### src/rtl/fetch_stage.sv
// -----------------------------------------------------------------------------
// fetch_stage
//   Instruction fetch stage of the pipelined RV32I core. Owns the fetch PC,
//   issues word reads to the instruction cache, buffers returned instructions
//   in a QDEPTH-entry queue and presents the head entry {pc, instr} to decode.
//   Control-flow redirects flush the queue and restart fetch at the target.
//
//   Optional feature macro: FETCH_MISALIGN_TRAP_EN
//     defined   : a redirect to a non-word-aligned target sets the sticky
//                 if_misalign flag, flushes the queue and halts fetch until rst.
//     undefined : if_misalign is tied 0 and target bits [1:0] are cleared.
//
// Ports
//   clk, rst        clock, synchronous active-high reset
//   imem_address    fetch address (word aligned), held stable while imem_read
//   imem_read       read request, held until imem_resp
//   imem_rdata      instruction word, valid with imem_resp
//   imem_resp       one-cycle completion pulse for the outstanding read
//   redirect        taken branch/jal/jalr: flush and refetch at redirect_pc
//   redirect_pc     redirect target
//   stall           decode not ready; head entry is held
//   if_valid        head entry valid
//   if_pc, if_instr head entry (hold last shown values while empty)
//   if_misalign     sticky misaligned-target flag (optional feature)
// -----------------------------------------------------------------------------
module fetch_stage #(
  parameter logic [31:0] RESET_PC = 32'h00000060,
  parameter int unsigned QDEPTH   = 2
) (
  input  logic        clk,
  input  logic        rst,
  output logic [31:0] imem_address,
  output logic        imem_read,
  input  logic [31:0] imem_rdata,
  input  logic        imem_resp,
  input  logic        redirect,
  input  logic [31:0] redirect_pc,
  input  logic        stall,
  output logic        if_valid,
  output logic [31:0] if_pc,
  output logic [31:0] if_instr,
  output logic        if_misalign
);

  localparam int unsigned PW = (QDEPTH > 1) ? $clog2(QDEPTH) : 1;
  localparam int unsigned CW = $clog2(QDEPTH + 1);
  localparam logic [CW-1:0] QFULL = CW'(QDEPTH);

  typedef enum logic [1:0] {IDLE, REQ, DROP, HALT} state_t;

  state_t        state_q, state_d;
  logic [31:0]   fetch_pc_q, fetch_pc_d;
  logic [31:0]   drop_addr_q, drop_addr_d;
  logic [PW-1:0] rd_ptr_q, rd_ptr_d;
  logic [PW-1:0] wr_ptr_q, wr_ptr_d;
  logic [CW-1:0] count_q, count_d;
  logic [31:0]   q_pc    [QDEPTH];
  logic [31:0]   q_instr [QDEPTH];
  logic [31:0]   last_pc_q, last_instr_q;
  logic          push, pop;
  logic          misalign_hit;
  logic [31:0]   target_pc;

`ifdef FETCH_MISALIGN_TRAP_EN
  assign misalign_hit = (redirect_pc[1:0] != 2'b00);
  assign target_pc    = redirect_pc;
`else
  logic unused_pc_lsbs;
  assign unused_pc_lsbs = ^redirect_pc[1:0];
  assign misalign_hit   = 1'b0;
  assign target_pc      = {redirect_pc[31:2], 2'b00};
`endif

  // Head of queue, driven straight from storage; while empty the last shown
  // entry is replayed so decode sees stable values.
  assign if_valid = (count_q != '0);
  assign if_pc    = if_valid ? q_pc[rd_ptr_q]    : last_pc_q;
  assign if_instr = if_valid ? q_instr[rd_ptr_q] : last_instr_q;
  assign pop      = if_valid && !stall;

  always_comb begin
    state_d      = state_q;
    fetch_pc_d   = fetch_pc_q;
    drop_addr_d  = drop_addr_q;
    rd_ptr_d     = rd_ptr_q;
    wr_ptr_d     = wr_ptr_q;
    count_d      = count_q;
    push         = 1'b0;
    imem_read    = 1'b0;
    imem_address = fetch_pc_q;

    case (state_q)
      REQ:  imem_read = 1'b1;
      DROP: begin
        imem_read    = 1'b1;
        imem_address = drop_addr_q;
      end
      default: ;
    endcase

    if (redirect && state_q != HALT) begin
      rd_ptr_d = '0;
      wr_ptr_d = '0;
      count_d  = '0;
      if (misalign_hit) begin
        state_d = HALT;
      end else begin
        fetch_pc_d = target_pc;
        case (state_q)
          IDLE: state_d = REQ;
          REQ: begin
            if (imem_resp) begin
              state_d = REQ;
            end else begin
              // Read must finish at its original address; fetch_pc already
              // holds the new target, so the old address is parked here.
              state_d     = DROP;
              drop_addr_d = fetch_pc_q;
            end
          end
          // A response arriving together with a new redirect retires the
          // dropped read, so fetch can restart rather than wait forever.
          DROP: state_d = imem_resp ? REQ : DROP;
          default: ;
        endcase
      end
    end else begin
      push     = (state_q == REQ) && imem_resp;
      count_d  = count_q + CW'(push) - CW'(pop);
      rd_ptr_d = pop  ? rd_ptr_q + PW'(1) : rd_ptr_q;
      wr_ptr_d = push ? wr_ptr_q + PW'(1) : wr_ptr_q;
      case (state_q)
        IDLE: if (count_q < QFULL) state_d = REQ;
        REQ: begin
          if (imem_resp) begin
            fetch_pc_d = fetch_pc_q + 32'd4;
            // Keep requesting only if a slot is still free for the next read.
            if (count_d >= QFULL) state_d = IDLE;
          end
        end
        DROP: if (imem_resp) state_d = REQ;
        default: ;
      endcase
    end
  end

  always_ff @(posedge clk) begin
    if (rst) begin
      state_q      <= IDLE;
      fetch_pc_q   <= RESET_PC;
      drop_addr_q  <= '0;
      rd_ptr_q     <= '0;
      wr_ptr_q     <= '0;
      count_q      <= '0;
      last_pc_q    <= '0;
      last_instr_q <= '0;
    end else begin
      state_q     <= state_d;
      fetch_pc_q  <= fetch_pc_d;
      drop_addr_q <= drop_addr_d;
      rd_ptr_q    <= rd_ptr_d;
      wr_ptr_q    <= wr_ptr_d;
      count_q     <= count_d;
      if (if_valid) begin
        last_pc_q    <= if_pc;
        last_instr_q <= if_instr;
      end
    end
  end

  always_ff @(posedge clk) begin
    if (!rst && push) begin
      q_pc[wr_ptr_q]    <= fetch_pc_q;
      q_instr[wr_ptr_q] <= imem_rdata;
    end
  end

`ifdef FETCH_MISALIGN_TRAP_EN
  logic misalign_q;
  always_ff @(posedge clk) begin
    if (rst) begin
      misalign_q <= 1'b0;
    end else if (state_d == HALT) begin
      misalign_q <= 1'b1;
    end
  end
  assign if_misalign = misalign_q;
`else
  assign if_misalign = 1'b0;
`endif

endmodule

### config.mk
export PLATFORM = asap7
export DESIGN_NAME = fetch_stage
export DESIGN_NICKNAME = d
export VERILOG_FILES = /design/src/rtl/fetch_stage.sv
export SDC_FILE = /design/constraint.sdc
export NUM_CORES = 1
export LEC_CHECK = 0
export ABC_CLOCK_PERIOD_IN_PS = 435
export BUFFER_PORTS_ARGS = -buffer_cell BUFx2_ASAP7_75t_R
export CAP_MARGIN = 5
export CORE_MARGIN = 2
export CORE_UTILIZATION = 60
export CORNER = TC
export CTS_BUF_LIST = BUFx2_ASAP7_75t_R BUFx4_ASAP7_75t_R BUFx8_ASAP7_75t_R
export CTS_CLUSTER_DIAMETER = 5
export DETAILED_ROUTE_END_ITERATION = 8
export PLACE_DENSITY = 0.81
export SLEW_MARGIN = 5
export SYNTH_ARGS = -nofsm -noshare
export SYNTH_HDL_FRONTEND = slang
export SYNTH_SLANG_ARGS = --single-unit
export TNS_END_PERCENT = 50
### constraint.sdc
# times in ps, capacitances in fF
create_clock -name clk -period 435 [get_ports clk]
set_clock_uncertainty 20 [all_clocks]
set_input_delay 43.5 -clock clk [delete_from_list [all_inputs] [get_ports clk]]
set_output_delay 43.5 -clock clk [all_outputs]
set_load 3 [all_outputs]
==> summary.md, run 1 <==
| Metric | Value |
|---|---|
| Outcome | complete, no violations |
| Tmin final | 435 ps |
| Worst reg-to-reg setup slack | 40 ps |
| IO Count | 168 |
| Slew Limit Fails | 0 |
| H-tree level count | 2 |
| Clock root cell | BUFx4 |
| Die H | 20.9 um |
| Crit Path Category | reg2out |
| PwrDens | 9580 nW/um2 |
| Share of cells above drive strength 1 | 45.6% |
| Final hold violations | 0 |
| Placed cell areas | 182 um2 |
| CTS tree | done |
| DRC | 0 |
| Critical Path RT | 372 ps |
| DP HPWL | 2480 um |
| RSZ-0062 raised after global routing | yes |
| I/O Buffers | 162 |
| Slew @ Worst Pin | 209 ps |
| Dpl cells | between 1500 and 2000 |
| Maximum clock rate | 2.30 GHz |
| Die width | 20.9 um |
| # rows | 62 |
| Nets | 1768 |
| Via count | 13197 |
| HP Start | imem_rdata[21] |
| Final antenna-violating net count | 0 |
| WL M4 | 459 um |
| Setup TNS | 0 ps |
| Detailed Route Iter0 Violations | 365 |
| Fillers | between 1000 and 1500 |
| Worst-path clk slew | 16 ps |
| WL M3 | ~1800 um |
| Total gr overflow | 0 |
| Final setup fails | 0 |
| Cells after Synth | 1384 |
| Final instance area | approximately 210 um2 |
| Die area | 439 um2 |
| Total GRT Usage | 10.4% |
| GP Congestion | 0.584 |
| Hold depth | 5 |
| Non-Filler Instances | 1851 |
| WL per Instance | 2.11 um |
| Worst-path maximum fanout | 51 |
| Total length of routed wires | 3900 um |
| Worst hold margin | 4.45 ps |
| Syn avg cell area | 0.124 um2 |
| Critical R2R Capture | fetch_pc_q[28]$_SDFFE_PP0P_ |
| Commonest non-fill, non-tap cell in the layout | BUFx2 |
| Multi-input logic area | 81.5 um2 |
| Wire length of the first global-routing pass | 6050 um |
| Worst Setup End Kind | primary output |
| Netlist cell types | 32 |
| Core box area | 282 um2 |
| Worst setup SP type | register |
| Commonest non-fill, non-tap cells in the layout | BUFx2 (364), DFFHQNx1 (254), INVx1 (170) |
| R2R Path Start | fetch_pc_q[4]$_SDFFE_PP0P_ |
| Dpl ws | ~53 ps |
| Synth warn | 1 |
| Maximum clock path buffer count | 3 |
| Worst Reg-to-Reg Cells | 6 |
| Hold Crit Class | in2reg |
| Worst setup margin | 0.197 ps |
| Vias per cell | around 7.1 |
| Hold Path End | q_instr[1][21]$_DFFE_PP_ |
| WP data arrival | 371 ps |
| Register area | 74.4 um2 |
| Wire length on M2 | 1500 um |
| Largest net degree at the start of global routing | 121 |
| Num CTS Buffers | 37 |
| Area Growth Syn to Fin | 20.1% |
| Total power | around 2.0 mW |
| Clock Latency Late Sink | 93 ps |
| Sequential share of the synthesized area | 43.2% |
| Fin crit share | about 100% |
| Fin util | 73.3% |
| Max_cap viols | 0 |
| Diode count | 0 |
| Pleak | between 150 and 200 nW |
| Worst VDD drop | 0.00428 V |
| Initial core utilization | between 60% and 70% |
| Drt pass-1 iters | 4 |
| Number of synthesized register bits | 255 |
| Vias in the first global route | between 10000 and 15000 |
| Mapped cell area | 172 um2 |
| TritonCTS Sinks | 255 |
| Max-slew headroom at the worst pin | 34.8% |
==> repair_timing <==
action	in CTS	in global routing
setup endpoints to repair	46	48
setup buffers	2	2
hold buffers	185	15
gates resized for setup	2	0
hold endpoints to repair	99	20
pin swaps	0	0
==> cell usage after synthesis <==
library cell	instances	share of area, %
AND3x1	45	2.3
AND2x2	118	6.0
OR4x1	24	1.4
TIELOx1	1	0.025
AOI221x1	1	0.12
AO21x1	140	7.1
NAND2x1	161	8.2
OR3x1	22	1.1
BUFx6f	1	0.085
OR2x2	13	0.66
OAI21x1	4	0.27
AND4x1	3	0.18
OR5x1	6	0.41
XOR2x2	3	0.28
OA211x2	101	6.8
BUFx2	118	5.0
AOI22x1	2	0.17
AO221x1	1	0.085
OA21x2	78	4.6
AO211x2	2	0.27
INVx1	172	4.4
OR4x2	1	0.068
NAND3x1	1	0.093
DFFHQNx1	255	43
AOI211x1	2	0.20
AO32x1	11	0.75
AOI21x1	34	2.3
OAI22x1	1	0.085
NOR3x1	5	0.47
NOR2x1	46	2.3
AND5x1	3	0.20
XNOR2x2	9	0.84
==> where the power goes <==
group | internal (mW) | total (mW) | switching [mW] | leakage [nW]
clock | 0.366 | 0.647 | 0.281 | 12.3
sequential | 0.854 | 0.922 | 0.0687 | 57.3
combinational | 0.233 | 0.412 | 0.179 | 128
==> logic make-up after synthesis <==
kind of cell	Yosys count	share of synthesized area (%)
XOR/XNOR	12	1.12
buffers and inverters	291	9.45
other	1	0.0254
AO/OA/AOI/OAI	377	22.8
AND/OR/NAND/NOR	448	23.4
flip-flops	255	43.2
==> routing by layer <==
metal | global-route usage, % | vias up | share of wire (%)
M1 | - | 5180 | -
M2 | 24.5 | 7011 | 38
M3 | 20.8 | 870 | 47
M4 | 3.24 | 136 | 12
M5 | 1.88 | 0 | 2.8
M6 | 0 | 0 | 0
M7 | 0 | - | 0
==> registers in the layout, summed over array words and instances, names as in the netlist, named ones only <==
signal,flops
wr_ptr_q,1
q_instr,64
count_q,2
state_q,2
last_pc_q,32
drop_addr_q,30
last_instr_q,32
fetch_pc_q,30
q_pc,60
rd_ptr_q,1
==> how the worst max path moves through the flow <==
stage | startpoint | end | cells after the start
5_1_grt | state_q[1]$_SDFFE_PP0P_ | imem_address[30] | 7
6_report | count_q[0]$_SDFF_PP0_ | if_pc[31] | 6
4_1_cts | register | if_instr[18] | 4
3_5_place_dp | fetch_pc_q[4]$_SDFFE_PP0P_ | fetch_pc_q[15]$_SDFFE_PP0P_ | 5
3_3_place_gp | fetch_pc_q[4]$_SDFFE_PP0P_ | fetch_pc_q[15]$_SDFFE_PP0P_ | 5
2_1_floorplan | fetch_pc_q[4]$_SDFFE_PP0P_ | fetch_pc_q[20]$_SDFFE_PP0P_ | 6
==> worst max-delay path, cell delays in order, from the launching register on <==
cell,delay [ps]
DFFHQNx1,56
AND2x2,27
INVx2,25
BUFx12f,35
OA211x2,54
AO21x1,28
BUFx2,28
==> cell type report <==
cell class	instances	share of cell area [%]
clock buffers	49	3.87
clock inverters	18	0.895
inverters	172	3.66
multi-input cells	837	39.4
flip-flops and latches	255	36.0
well taps	124	1.75
tie cells	3	0.0635
repair buffers	393	14.4
Power figures use the tool's default switching activity.
==> inputs of run 2 (changes only) <==
--- a/config.mk
+++ b/config.mk
@@ -15,6 +15,7 @@
 export CTS_CLUSTER_DIAMETER = 5
 export DETAILED_ROUTE_END_ITERATION = 8
 export PLACE_DENSITY = 0.81
+export REMOVE_ABC_BUFFERS = 1
 export SLEW_MARGIN = 5
 export SYNTH_ARGS = -nofsm -noshare
 export SYNTH_HDL_FRONTEND = slang
==> summary.md, run 2 (synthesis results as in run 1) <==
| Metric | Value |
|---|---|
| Worst Setup End Kind | primary output |
| IO Count | 168 (unchanged) |
| Commonest non-fill, non-tap cell in the layout | BUFx2 |
| Commonest non-fill, non-tap cells in the layout | BUFx2 (349), DFFHQNx1 (253), INVx1 (170) |
| Slew @ Worst Pin | 208 ps (-0.191 ps) |
| WL M4 | 434 um (-5.4%) |
| Total power | 1.92 mW (-3.2%) |
| WL per Instance | 2.05 um (-2.5%) |
| WP data arrival | 383 ps (+12 ps) |
| Share of cells above drive strength 1 | 44.5% (-1.2 points) |
| Setup TNS | -77.2 ps (-77.2 ps) |
| Detailed Route Iter0 Violations | 259 (-29%) |
| Max_cap viols | 0 (unchanged) |
| Final setup fails | 11 (+11) |
| H-tree level count | 2 (unchanged) |
| Drt pass-1 iters | 4 (unchanged) |
| Nets | 1735 (-1.9%) |
| # rows | 62 (unchanged) |
| Initial core utilization | 61.1% (unchanged) |
| Fin crit share | 103% (+2.6 points) |
| Multi-input logic area | 81.5 um2 (unchanged) |
| Wire length on M2 | 1370 um (-8.2%) |
| Via count | 12940 (-1.9%) |
| Total gr overflow | 0 (unchanged) |
| Tmin final | 446 ps (+11.5 ps) |
| Largest register FFs | 64 (unchanged) |
| Maximum clock rate | 2.24 GHz (-2.6%) |
| Worst-path clk slew | 15 ps (about the same) |
| Pleak | 193 nW (-2.4%) |
| TritonCTS Sinks | 255 (unchanged) |
| Dpl cells | 1575 (-0.32%) |
| Outcome | finished with violations |
| CTS tree | done |
| Total GRT Usage | 10.1% (-0.28 points) |
| Non-Filler Instances | 1813 (-2.1%) |
| Wire length of the first global-routing pass | 5900 um (-2.5%) |
| Final antenna-violating net count | 0 (unchanged) |
| Clock root cell | BUFx4 |
| WL M3 | 1780 um (-2.6%) |
| Vias per cell | 7.14 (+0.11%) |
| Largest net degree at the start of global routing | 121 (unchanged) |
| Vias in the first global route | 11897 (+0.21%) |
| Crit Path Category | reg2out |
| Critical Path RT | 372 ps (about the same) |
| DRC | 0 (unchanged) |
| Largest registers | q_instr: 64 flops, q_pc: 60 flops |
| Die width | 20.9 um (unchanged) |
| Max-slew headroom at the worst pin | 34.9% (+0.060 points) |
| DP HPWL | 2350 um (-5.0%) |
| Hold Crit Class | in2reg |
| Fillers | 1413 (+5.8%) |
| Num CTS Buffers | 36 (-2.7%) |
| Largest reg by FF count | q_instr |
| Failing checks | setup timing |
| Worst-path maximum fanout | 84 (+65%) |
| Die H | 20.9 um (unchanged) |
| GP Congestion | 0.559 (-4.2%) |
| Register area | 74.4 um2 (about the same) |
| Worst setup SP type | register |
| Core box area | 282 um2 (unchanged) |
| Slew Limit Fails | 0 (unchanged) |
| Worst VDD drop | 0.00432 V (+1.0%) |
| Maximum clock path buffer count | 3 (unchanged) |
| Clock Latency Late Sink | 93 ps (about the same) |
| Diode count | 0 (unchanged) |
| Final hold violations | 0 (unchanged) |
| Area Growth Syn to Fin | 17.8% |
| Worst setup margin | -11.3 ps (-11.5 ps) |
| Die area | 439 um2 (unchanged) |
| I/O Buffers | 162 (unchanged) |
| Total length of routed wires | 3720 um (-4.5%) |
| PwrDens | 9460 nW/um2 (-1.3%) |
| RSZ-0062 raised after global routing | no |
run 2: cell types whose count changed in the layout (fill, tap and decap cells not counted), sizes merged:
cell / previous run / this run
INV: 188 / 179
BUF: 442 / 415
CKINVDC: 2 / 0
run 2: stage by stage:
step | utilization [%] | instance area (um2) | hold WS, ps | setup slack, ps
2_1_floorplan | - | 164 | 18.2 | -316
6_report | 71.9 | 203 | 3.50 | -11.3
4_1_cts | 71.5 | 202 | 0.472 | 8.96
5_1_grt | 71.9 | 203 | 0.149 | 1.91
3_3_place_gp | 64.3 | 181 | 42.4 | 57.8
3_5_place_dp | 64.3 | 181 | 43.1 | 54.0
run 2: power breakdown:
part | switching, mW | internal [mW]
registers | 0.0690 | 0.855
clock network | 0.253 | 0.338
logic | 0.174 | 0.229
run 2: cell type report:
type | count | share of cell area [%]
repair buffers | 361 | 13.4
multi-input cells | 837 | 40.2
clock inverters | 7 | 0.244
clock buffers | 54 | 3.87
inverters | 172 | 3.74
flip-flops and latches | 255 | 36.7
tie cells | 3 | 0.0647
well taps | 124 | 1.78
run 2: path summary, 6_finish.rpt:
kind / end / start / slack [ps] / depth (start not counted)
worst max-delay path: if_pc[4] / register / -11 / 4
worst min-delay path: fetch_pc_q[26]$_SDFFE_PP0P_ / redirect_pc[26] / 3 / 4
worst max register to register: fetch_pc_q[15]$_SDFFE_PP0P_ / fetch_pc_q[4]$_SDFFE_PP0P_ / 48 / 5
worst min register to register: last_pc_q[1]$_SDFFE_PP0P_ / last_pc_q[1]$_SDFFE_PP0P_ / 45 / 2
run 2: metal layers:
metal	vias up	share of wire [%]	track usage, %
M1	5109	-	-
M2	6892	37	22.9
M3	803	48	20.8
M4	136	12	3.02
M5	0	3.5	2.14
M6	0	0	0
M7	-	0	0
run 2: critical path: stages (launching register included):
cell,delay [ps]
DFFHQNx3,71
BUFx6f,37
OA211x2,71
AO21x1,27
BUFx2,27
run 2: timing repair:
action / CTS / global route
endpoints found under the hold margin: 103 / 14
endpoints found under the setup margin: 17 / 47
setup buffers: 0 / 2
resized for setup: 2 / 4
hold buffers: 164 / 11
